## src/rtl/add_bcd_sequencer.sv

```systemverilog
// Adds two 8-bit operands and converts the 9-bit sum to three BCD digits with
// a 9-step shift-add-3 sequence, publishing the digits and 7-segment patterns.
module add_bcd_sequencer (
    input  logic       CLOCK_50,
    input  logic       reset,
    input  logic       start,
    input  logic [7:0] op_a,
    input  logic [7:0] op_b,
    output logic       busy,
    output logic       done,
    output logic [8:0] sum,
    output logic [3:0] bcd_hund,
    output logic [3:0] bcd_tens,
    output logic [3:0] bcd_ones,
    output logic [6:0] HEX2,
    output logic [6:0] HEX1,
    output logic [6:0] HEX0
);

    typedef enum logic [1:0] {IDLE, SHIFT, DONE} state_t;

    state_t      state_q;
    logic        start_q;
    logic [8:0]  sumCapt_q;
    logic [8:0]  sumWork_q;
    logic [11:0] scratch_q;
    logic [3:0]  count_q;

    logic        startEdge;
    logic [8:0]  sumNew;
    logic [11:0] scratchAdj_d;

    assign startEdge = start & ~start_q;
    assign sumNew    = {1'b0, op_a} + {1'b0, op_b};

    function automatic logic [3:0] adjustNibble(input logic [3:0] n);
        return (n >= 4'd5) ? n + 4'd3 : n;
    endfunction

    function automatic logic [6:0] segOf(input logic [3:0] d);
        case (d)
            4'd0:    segOf = 7'b1000000;
            4'd1:    segOf = 7'b1111001;
            4'd2:    segOf = 7'b0100100;
            4'd3:    segOf = 7'b0110000;
            4'd4:    segOf = 7'b0011001;
            4'd5:    segOf = 7'b0010010;
            4'd6:    segOf = 7'b0000010;
            4'd7:    segOf = 7'b1111000;
            4'd8:    segOf = 7'b0000000;
            4'd9:    segOf = 7'b0010000;
            default: segOf = 7'b1111111;
        endcase
    endfunction

    always_comb begin
        scratchAdj_d = {adjustNibble(scratch_q[11:8]),
                        adjustNibble(scratch_q[7:4]),
                        adjustNibble(scratch_q[3:0])};
    end

    // Published outputs only change in DONE, so a conversion never exposes partial digits.
    always_ff @(posedge CLOCK_50) begin
        if (reset) begin
            state_q   <= IDLE;
            start_q   <= 1'b0;
            sumCapt_q <= '0;
            sumWork_q <= '0;
            scratch_q <= '0;
            count_q   <= '0;
            busy      <= 1'b0;
            done      <= 1'b0;
            sum       <= '0;
            bcd_hund  <= '0;
            bcd_tens  <= '0;
            bcd_ones  <= '0;
            HEX2      <= 7'b1000000;
            HEX1      <= 7'b1000000;
            HEX0      <= 7'b1000000;
        end else begin
            start_q <= start;
            done    <= 1'b0;
            busy    <= (state_q != IDLE);
            case (state_q)
                IDLE: begin
                    if (startEdge) begin
                        sumCapt_q <= sumNew;
                        sumWork_q <= sumNew;
                        scratch_q <= '0;
                        count_q   <= 4'd9;
                        state_q   <= SHIFT;
                    end
                end
                SHIFT: begin
                    {scratch_q, sumWork_q} <= {scratchAdj_d, sumWork_q} << 1;
                    count_q <= count_q - 4'd1;
                    if (count_q == 4'd1) begin
                        state_q <= DONE;
                    end
                end
                DONE: begin
                    sum      <= sumCapt_q;
                    bcd_hund <= scratch_q[11:8];
                    bcd_tens <= scratch_q[7:4];
                    bcd_ones <= scratch_q[3:0];
                    HEX2     <= segOf(scratch_q[11:8]);
                    HEX1     <= segOf(scratch_q[7:4]);
                    HEX0     <= segOf(scratch_q[3:0]);
                    done     <= 1'b1;
                    state_q  <= IDLE;
                end
                default: state_q <= IDLE;
            endcase
        end
    end

endmodule

```

## config.mk

```make
export PLATFORM = asap7
export DESIGN_NAME = add_bcd_sequencer
export DESIGN_NICKNAME = d
export VERILOG_FILES = /design/src/rtl/add_bcd_sequencer.sv
export SDC_FILE = /design/constraint.sdc
export NUM_CORES = 1
export LEC_CHECK = 0
export BUFFER_PORTS_ARGS = -buffer_cell BUFx4_ASAP7_75t_R
export CELL_PAD_IN_SITES_DETAIL_PLACEMENT = 1
export CELL_PAD_IN_SITES_GLOBAL_PLACEMENT = 2
export CORE_ASPECT_RATIO = 1.75
export CORE_MARGIN = 2.5
export CORE_UTILIZATION = 41
export CORNER = BC
export DETAILED_ROUTE_END_ITERATION = 10
export PLACE_DENSITY = 0.84
export SYNTH_ARGS = -nofsm -noshare
export SYNTH_HDL_FRONTEND = slang
export SYNTH_SLANG_ARGS = --single-unit
```

## constraint.sdc

```tcl
# times in ps, capacitances in fF
create_clock -name CLOCK_50 -period 270 [get_ports CLOCK_50]
set_clock_uncertainty 20 [all_clocks]
set_input_delay 27 -clock CLOCK_50 [delete_from_list [all_inputs] [get_ports CLOCK_50]]
set_output_delay 27 -clock CLOCK_50 [all_outputs]
set_load 1 [all_outputs]
```

==> impl_metrics.csv, run 1 <==
group,metric,value,unit
status,outcome,"finished, final reports clean",
worst_hold_path,hold-path-cell-count,4,
synthesis,synthSimpleGateAreaFrac,14.28,%
floorplanning,floorplan.initialDensity,42.29,%
global_route,gr-total-overflow,0,
finish,n_antenna_cell,0,
clock_tree,clk_pin_slew,20,ps
synthesis,syn_area,62.58,µm²
finish,fin_cells,661,
routing,drt-total-wl,1381,µm
floorplanning,core,148.0,µm²
setup_path,critPathTopFamily,"simple AND/OR/NAND/NOR gates",
synthesis,synth_comb_area_leader,"compound AO/OA/AOI/OAI gates",
routing,via_count,4267,
routing,wl_m2,479,µm
setup_path,crit_path_max_fanout,16,
routing,ant_nets,0,
synthesis,synth_compound_area_share,32.85,%
setup_path,cp_slowest_cell,"DFFHQNx1",
synthesis,synth.net_count,501,
clock_tree,clock_path_buffers,2,
finish,nets,558,
power,p_leak,48.13,nW
sta,fin_crit,215.4,ps
synthesis,synth_cells,481,
synthesis,synth_top_area_share,37.74,%
clock_tree,tritoncts,"done",
global_route,track_usage,5.412,%
setup_path,critical_path_buf_inv_count,2,
setup_path,critPathLaunchType,"flop",
routing,firstDrtPassIters,4,
sta,fmax,4.643,GHz
clock_tree,cts_resized,0,
worst_hold_path,hold_class,"input pin to flop",
setup_path,max_stage_delay,44,ps
finish,fin_util,49.18,%
finish,n_fill_cell,1010,
finish,final_layout_size_suffix_gt1_share,39.59,%
setup_path,required,287,ps
floorplanning,pin_count,63,
clock_tree,cts.sinks,81,
clock_tree,htreeDepth,3,
clock_tree,clk_latency,48,ps
routing,drcViolationCount,0,
sta,slew_violations,0,
power,power.density,12850,nW/µm²
place,dp.final_hpwl,1087,µm
flow_run,drv_cap,0,
global_route,grt_pass1_wl,2151,µm
setup_path,rr_worst_depth,7,
synthesis,yosysTopAreaCell,"DFFHQNx1",
synthesis,ys_ff_latch,81,
sta,finalHoldViolations,0,
setup_path,path_cells,"BUFx3 > AND4x1 > BUFx3 > NAND2x1 > AOI211x1 > NOR2x1 > AOI21x1",
routing,drtIter0Drc,123,
setup_path,endpoint_kind,"flop",
synthesis,ys_warn_count,1,
clock_tree,root_buffer,"BUFx4",
synthesis,synth_xor_xnor_area_share,4.613,%
setup_path,cp_common_cell,"BUFx3",
synthesis,yosys.cell_types.count,35,
routing,wl_per_cell,2.089,µm
floorplanning,die_area,306.0,µm²
power,totalPowerFinal,0.0009349,W
global_route,grt_max_degree,29,
routing,wl_m4,71,µm
clock_tree,cts_buffers,9,
sta,fin_setup_tns,0,ps
sta,tightest_slew,101.9,ps
synthesis,synth.avg_cell_area,0.1301,µm²
setup_path,worstPathArrival,232,ps
synthesis,yosys-top-cells-area,"DFFHQNx1 38%, OA211x2 7.1%, AO21x1 6.7%",
power,ir_worst_vdd,3.669,mV
place,portBuffers,62,
routing,avgViaCountPerCell,6.455,
sta,fin_crit_sh,79.78,%
setup_path,path_class,"flop to flop",
floorplanning,die_h,21.34,µm
place,place_inst,638,
sta,slew_headroom,68.15,%
floorplanning,die_w,14.34,µm
floorplanning,num_rows,59,
synthesis,yosysSeqAreaShare,37.74,%
finish,area_growth,16.29,%
sta,rsz0062_at_grt,"no",
routing,routed-wl-m3,790,µm
synthesis,synthAdderAreaFrac,0.9553,%
sta,setup_viol,0,
setup_path,crit_cells,7,
place,gp_congestion,0.5433,
global_route,grt_pass1_vias,4255,
==> final timing paths <==
| path | startpoint | to | slack, ps |
|---|---|---|---|
| setup / recovery | state_q[1]$_SDFFE_PP0P_ | sumCapt_q[6]$_SDFFE_PP0P_ | 55 |
| hold / removal | start | start_q$_SDFF_PP0_ | 2 |
| setup reg to reg | state_q[1]$_SDFFE_PP0P_ | sumCapt_q[6]$_SDFFE_PP0P_ | 55 |
| hold reg to reg | sumWork_q[8]$_SDFFE_PP0P_ | scratch_q[0]$_SDFFE_PP0P_ | 17 |
==> metrics by stage <==
step	hold WS, ps	setup WS, ps	cell area, µm²
6_report	2.279	54.60	72.77
5_1_grt	0.6485	49.41	72.77
4_1_cts	0.03186	54.94	72.77
3_5_place_dp	17.67	55.89	70.71
3_3_place_gp	17.36	58.28	70.71
2_1_floorplan	9.964	82.70	62.58
==> placed cells by master, fill, tap and decap left out, types with 4 or more instances in the layout <==
| cell | count |
|---|---|
| DFFHQNx1 | 81 |
| BUFx4 | 71 |
| INVx1 | 65 |
| AO21x1 | 48 |
| OA211x2 | 38 |
| NAND2x1 | 32 |
| AND2x2 | 18 |
| OA21x2 | 15 |
| OAI21x1 | 15 |
| AOI21x1 | 15 |
| AND3x1 | 14 |
| BUFx3 | 14 |
| OR3x1 | 11 |
| AOI211x1 | 11 |
| XNOR2x2 | 10 |
| NOR2x1 | 9 |
| OR2x2 | 8 |
| XOR2x2 | 8 |
| OAI22x1 | 7 |
| AO221x1 | 7 |
| BUFx2 | 7 |
| INVx3 | 5 |
| OA22x2 | 5 |
| AO32x1 | 4 |
| AND4x1 | 4 |
==> worst reg2reg max path, delay by kind of cell (launching register included) <==
kind | cells | stage delay (ps)
buffers and inverters | 2 | 52
AOI/OAI and AO/OA | 2 | 23
and+or+nand+nor | 3 | 64
DFF | 1 | 44
==> area by class of cell <==
class                   count  area, µm²  area share (%)
well taps                 118      3.441           4.729
multi-input cells         295      32.98           45.32
flip-flops and latches     81      23.62           32.46
inverters                  67      2.974           4.087
repair buffers             84      8.209           11.28
clock buffers              10      1.035           1.423
clock inverters             6     0.5103          0.7013
==> cell families after synthesis <==
logic type / after synthesis
compound gates: 174
xor+xnor: 18
fa+ha+maj: 4
buf+inv: 105
flops: 81
simple gates: 99
==> sequential cells by signal, indices dropped and copies added, names as in the netlist, 7 cells and up <==
| signal | count |
|---|---|
| HEX0 | 7 |
| scratch_q | 12 |
| sumCapt_q | 9 |
| HEX2 | 7 |
| HEX1 | 7 |
| sum | 9 |
| sumWork_q | 9 |
==> repair_timing <==
action | CTS | global route
hold buffers | 7 | 0
hold endpoints to repair | 15 | 0
setup buffers | 0 | 0
==> Yosys cell counts (all sizes together) <==
master and n:
OA22 5, OR2 8, XOR2 8, AO22 1, OAI21 15, MAJ 3
OA33 2, NAND3 3, AND3 14, AOI211 11, OA21 15, AOI21 15
DFFHQN 81, OAI22 7, AOI221 1, FA 1, OA211 38, AO32 4
AO21 48, XNOR2 10, AND4 4, NOR2 9, AO31 3, AO211 1
INV 67, OR3 11, NAND2 32, AND2 18, AO221 8, BUF 38
==> layer usage <==
layer	global-route usage, %	vias to the layer above	part of all wire (%)
M1	-	1764	-
M2	9.615	2331	35
M3	12.92	134	57
M4	1.739	34	5.1
M5	1.583	2	2.8
M6	0	2	0
M7	0	-	0.072
==> where the power goes <==
group | total [W] | switching, W | leakage [nW] | internal, W
Clock | 0.000276 | 0.000173 | 1.15 | 0.000103
Combinational | 0.000165 | 0.0000788 | 33.8 | 0.0000858
Sequential | 0.000494 | 0.0000145 | 13.2 | 0.000479
Note: power is estimated with default switching activity, not from simulation.
==> run 2: changes to the inputs <==
- CORE_UTILIZATION: 41 -> 35
- PLACE_DENSITY: 0.84 -> 0.77
- clock period: 270 -> 170 ps (I/O delays scaled with it)
==> run 2 against run 1 <==
Net effect:
- the flow now finishes with violations (negative setup slack)
- routed wire length increased by 10%
- first-iteration DRC count shrank 33%
- flip-flop and latch count unchanged
- power is 68% higher
- sequential share of layout area is 4.0 points lower
- clock power grew 63%
- global-route usage is essentially flat
- clock-buffer cell count grew 3
- fmax up 19%
- critical path depth down 1
- die area is 12% higher
- critical endpoint is now count_q[3]$_SDFFE_PP0P_
==> impl_metrics.csv, run 2 (synthesis gave the netlist of run 1 again) <==
group,metric,value,unit
status,outcome,"finished, violations left",
status,violations,"negative setup slack",
place,gp_congestion,0.5465,
floorplanning,die_h,22.69,µm
clock_tree,root_buffer,"BUFx4",
setup_path,r2r_start,"state_q[0]$_SDFFE_PP0P_",
sta,fin_crit_sh,106.3,%
floorplanning,die_area,342.7,µm²
routing,via_count,4686,
power,p_int,0.001155,W
global_route,track_usage,5.390,%
setup_path,required,191,ps
power,p_seq_share,50.0,%
finish,area_growth,32.74,%
finish,n_antenna_cell,0,
setup_path,path_class,"flop to flop",
clock_tree,clk_latency,48,ps
power,p_leak,61.45,nW
setup_path,critPathLaunchType,"flop",
power,power_switching,0.0004157,W
power,switching_share,26.46,%
finish,largest_reg_flops,12,
power,power.density,18910,nW/µm²
setup_path,r2r_end,"count_q[3]$_SDFFE_PP0P_",
sta,fin_ws,-10.77,ps
finish,final_cell_mix,"80 x DFFHQNx1, 80 x BUFx3, 71 x BUFx4",
floorplanning,pin_count,63,
power,ir_worst_vdd,5.118,mV
clock_tree,clock_path_buffers,2,
routing,ant_nets,0,
clock_tree,cts_buffers,9,
finish,final_layout_size_suffix_gt1_share,50.32,%
global_route,gr-total-overflow,0,
clock_tree,htreeDepth,3,
floorplanning,floorplan.initialDensity,36.05,%
sta,tightest_slew,46.21,ps
setup_path,crit_path_start,"state_q[0]$_SDFFE_PP0P_",
setup_path,worstPathArrival,202,ps
routing,drt-total-wl,1519,µm
place,dp_slack,-26.98,ps
place,dp.final_hpwl,1215,µm
global_route,grt_pass1_wl,2399,µm
clock_tree,cts.sinks,81,
setup_path,crit_path_max_fanout,8,
power,p_clk_share,28.6,%
setup_path,endpoint,"count_q[3]$_SDFFE_PP0P_",
floorplanning,die_w,15.11,µm
setup_path,endpoint_kind,"flop",
routing,avgViaCountPerCell,6.150,
flow_run,drv_cap,0,
sta,rsz0062_at_grt,"yes",
sta,setup_viol,39,
routing,firstDrtPassIters,4,
power,pwr-share-comb,21.4,%
routing,drcViolationCount,0,
routing,wl_per_cell,1.993,µm
place,portBuffers,62,
sta,slew_violations,0,
clock_tree,clk_pin_slew,19,ps
routing,drtIter0Drc,83,
power,totalPowerFinal,0.001571,W
finish,nets,650,
sta,fin_crit,180.8,ps
sta,slew_headroom,85.56,%
finish,top_register,"scratch_q",
floorplanning,core,173.6,µm²
sta,hold_slack,2.742,ps
worst_hold_path,hold_class,"input pin to flop",
global_route,grt_max_degree,26,
floorplanning,num_rows,64,
worst_hold_path,hold-path-cell-count,5,
finish,fin_util,47.86,%
global_route,grt_pass1_vias,4891,
clock_tree,tritoncts,"done",
setup_path,rr_worst_depth,6,
setup_path,worst-r2r-setup-slack,-11,ps
sta,finalHoldViolations,0,
sta,fmax,5.532,GHz
==> run 2: changes by cell type in the layout (fill, tap and decap cells not counted), sizes merged <==
cell	before	now
BUF	94	187
INV	73	69
AND2	18	19
OR3	11	12
==> run 2: timing repair <==
| item | CTS | global route |
|---|---|---|
| setup endpoints to repair | 63 | 59 |
| pin swaps | 14 | 11 |
| gates resized for setup | 22 | 11 |
| hold buffers | 10 | 0 |
| gates cloned | 1 | 2 |
| endpoints found under the hold margin | 41 | 0 |
| setup buffers | 8 | 6 |
==> run 2: worst max-delay path, cell delays in order (launching register included) <==
cell and delay (ps):
DFFHQNx1 44, BUFx3 19, INVx3 6, OA21x2 25, AND3x1 22, XNOR2x2 22, OA21x2 15
==> run 2: worst min-delay path by stage <==
stage	slack, ps	endpoint	startpoint
floorplan	-0.04	start_q$_SDFF_PP0_	start
global placement	18	scratch_q[0]$_SDFFE_PP0P_	sumWork_q[8]$_SDFFE_PP0P_
detailed placement	18	sumCapt_q[1]$_SDFFE_PP0P_	sumCapt_q[1]$_SDFFE_PP0P_
CTS	0.6	start_q$_SDFF_PP0_	start
global route	1	scratch_q[9]$_SDFFE_PP0P_	reset
finish	3	scratch_q[9]$_SDFFE_PP0P_	reset
==> run 2: final cells by class <==
class                      instances  area (µm²)
tap                              128       3.732
clock inverter                     2      0.1458
fill                            1164       90.50
clock buffer                      13       1.414
sequential                        81       23.63
multi-input combinational        297       33.96
inverter                          67       3.047
timing repair buffer             174       17.13
==> run 2: per-stage QoR <==
stage               cell area (µm²)  std cells  setup TNS, ps
floorplan                     63.23        481         -346.1
global placement              77.93        720         -644.3
detailed placement            77.93        720         -767.4
CTS                           82.00        754         -145.9
global route                  83.06        762         -424.4
finish                        83.06        762         -206.1
==> run 2: per-layer routing <==
layer	global-route usage [%]	wire [µm]	part of all wire [%]	up-vias
M1	-	-	-	1949
M4	1.960	84	5.5	34
M6	0	0	0	2
M7	0	0	0	-
M3	13.17	888	58	126
M5	1.549	40	2.6	2
M2	8.956	505	33	2573
==> run 2: power groups by stage <==
stage	clock, W	sequential, W	combinational, W
floorplan	0	0.000808	0.000215
global placement	0	0.000812	0.000310
detailed placement	0	0.000813	0.000314
CTS	0.000459	0.000785	0.000335
global route	0.000478	0.000786	0.000351
finish	0.000450	0.000785	0.000336
==> run 3: changes to the inputs <==
- BUFFER_PORTS_ARGS: -buffer_cell BUFx4_ASAP7_75t_R -> unset
- CORE_UTILIZATION: 35 -> 37
- DONT_BUFFER_PORTS: unset -> 1
- PLACE_DENSITY: 0.77 -> 0.75
- SKIP_LAST_GASP: unset -> 1
==> run 3 against run 2 <==
Net effect:
- the run ends with negative hold slack, negative setup slack unresolved
- critical path depth is 1 higher
- core utilization decreased by 1.9 points
- design area shrank 9.5%
- cell count fell by 11%
- power shrank 3.1%
- routed wire length decreased by 3.2%
- via count fell by 5.7%
- fmax is 0.24% lower
- combinational power fell by 14%
- non-clock buffer count shrank 78
==> impl_metrics.csv, run 3 (synthesis gave the netlist of run 1 again) <==
group,metric,value,unit
finish,final_layout_size_suffix_gt1_share,42.70,%
setup_path,critPathLaunchType,"flop",
sta,fmax,5.518,GHz
place,dp_slack,-16.16,ps
clock_tree,cts_buffers,9,
power,p_leak,53.53,nW
setup_path,rr_worst_depth,7,
floorplanning,num_rows,62,
clock_tree,clock_path_buffers,2,
place,place_inst,637,
global_route,grt_pass1_wl,2264,µm
routing,drtIter0Drc,107,
power,totalPowerFinal,0.001522,W
routing,firstDrtPassIters,4,
global_route,gr-total-overflow,0,
sta,slew_violations,0,
setup_path,path_cells,"BUFx3 > INVx3 > OA21x2 > BUFx3 > OA22x2 > OA21x2 > NAND2x1",
sta,tightest_slew,48.90,ps
finish,area_growth,20.13,%
routing,wl_per_cell,2.166,µm
floorplanning,pin_count,63,
setup_path,path_class,"flop to flop",
finish,seq_area,23.62,µm²
setup_path,critical_path_buf_inv_count,3,
finish,largest_reg_flops,12,
sta,fin_crit_sh,106.6,%
setup_path,worstPathArrival,201,ps
setup_path,critPathTopFamily,"compound AO/OA/AOI/OAI gates",
floorplanning,die_w,14.83,µm
sta,fin_crit,181.2,ps
sta,fin_ws,-11.21,ps
finish,top_register,"scratch_q",
sta,slew_headroom,84.72,%
finish,n_antenna_cell,0,
routing,via_count,4417,
floorplanning,floorplan.initialDensity,38.25,%
routing,ant_nets,0,
sta,setup_viol,37,
setup_path,crit_path_max_fanout,7,
setup_path,required,190,ps
floorplanning,die_h,22.20,µm
place,gp_congestion,0.5533,
clock_tree,htreeDepth,3,
routing,avgViaCountPerCell,6.505,
power,ir_worst_vdd,5.937,mV
setup_path,cp_slowest_cell,"DFFHQNx1",
clock_tree,root_buffer,"BUFx4",
finish,multi_input_area,33.96,µm²
sta,hold_slack,-55.63,ps
routing,drcViolationCount,0,
status,violations,"negative hold slack, negative setup slack",
floorplanning,core,163.6,µm²
global_route,grt_max_degree,37,
place,dp.final_hpwl,1137,µm
place,portBuffers,0,
finish,fin_cells,679,
finish,final_common_cell,"DFFHQNx1",
worst_hold_path,hold_class,"input pin to flop",
finish,final_cell_mix,"81 x DFFHQNx1, 62 x INVx1, 60 x BUFx3",
floorplanning,die_area,329.3,µm²
sta,finalHoldViolations,43,
setup_path,max_stage_delay,44,ps
setup_path,crit_cells,7,
sta,rsz0062_at_grt,"yes",
status,outcome,"finished, violations left",
global_route,grt_pass1_vias,4459,
finish,n_fill_cell,1069,
flow_run,drv_cap,0,
setup_path,endpoint_kind,"flop",
clock_tree,clk_pin_slew,18,ps
worst_hold_path,hold-path-cell-count,1,
clock_tree,postCtsHoldBufs,17,
routing,drt-total-wl,1471,µm
finish,nets,571,
global_route,track_usage,5.383,%
clock_tree,clk_latency,49,ps
power,power.density,20250,nW/µm²
clock_tree,cts.sinks,81,
clock_tree,tritoncts,"done",
run 3: what timing repair did:
action	in CTS	in global routing
setup buffers	9	3
setup endpoints to repair	65	58
gates resized for setup	20	8
hold endpoints to repair	57	43
cloned	1	0
pin swaps	14	10
run 3: per-layer routing:
layer / up-vias / global-route usage, % / routed length (µm)
M5: 0 / 1.934 / 50
M4: 42 / 2.397 / 117
M1: 1789 / - / -
M7: - / 0 / 0
M2: 2437 / 8.999 / 492
M3: 149 / 12.56 / 811
M6: 0 / 0 / 0
run 3: path summary, 6_finish.rpt:
check	startpoint	endpoint	slack, ps
hold / removal	reset	sumCapt_q[6]$_SDFFE_PP0P_	-56
hold reg to reg	sumWork_q[8]$_SDFFE_PP0P_	scratch_q[0]$_SDFFE_PP0P_	15
setup / recovery	state_q[0]$_SDFFE_PP0P_	sumWork_q[7]$_SDFFE_PP0P_	-11
setup reg to reg	state_q[0]$_SDFFE_PP0P_	sumWork_q[7]$_SDFFE_PP0P_	-11
run 3: metrics by stage:
step | util [%] | cell area (µm²) | TNS [ps] | hold WS (ps)
global placement | 42.89 | 70.17 | -550.9 | -0.4866
finish | 45.95 | 75.17 | -167.9 | -55.63
global route | 45.95 | 75.17 | -322.4 | -57.92
floorplan | - | 63.23 | -346.1 | -0.03615
CTS | 45.55 | 74.53 | -154.7 | -54.41
detailed placement | 42.89 | 70.17 | -642.2 | -0.3778
run 3: final cells by class:
class                           instances  area share, %
Timing Repair Buffer                   96          12.47
Multi-Input combinational cell        296          45.17
Clock inverter                          2         0.1939
Clock buffer                           13          1.881
Sequential cell                        81          31.42
Inverter                               67          4.054
Tap cell                              124          4.810
run 3: report_power, final:
group | switching [W] | total [W] | internal, W
Clock | 0.000248 | 0.000449 | 0.000201
Sequential | 0.0000218 | 0.000785 | 0.000763
Combinational | 0.000126 | 0.000288 | 0.000162
Total | 0.000397 | 0.00152 | 0.00113
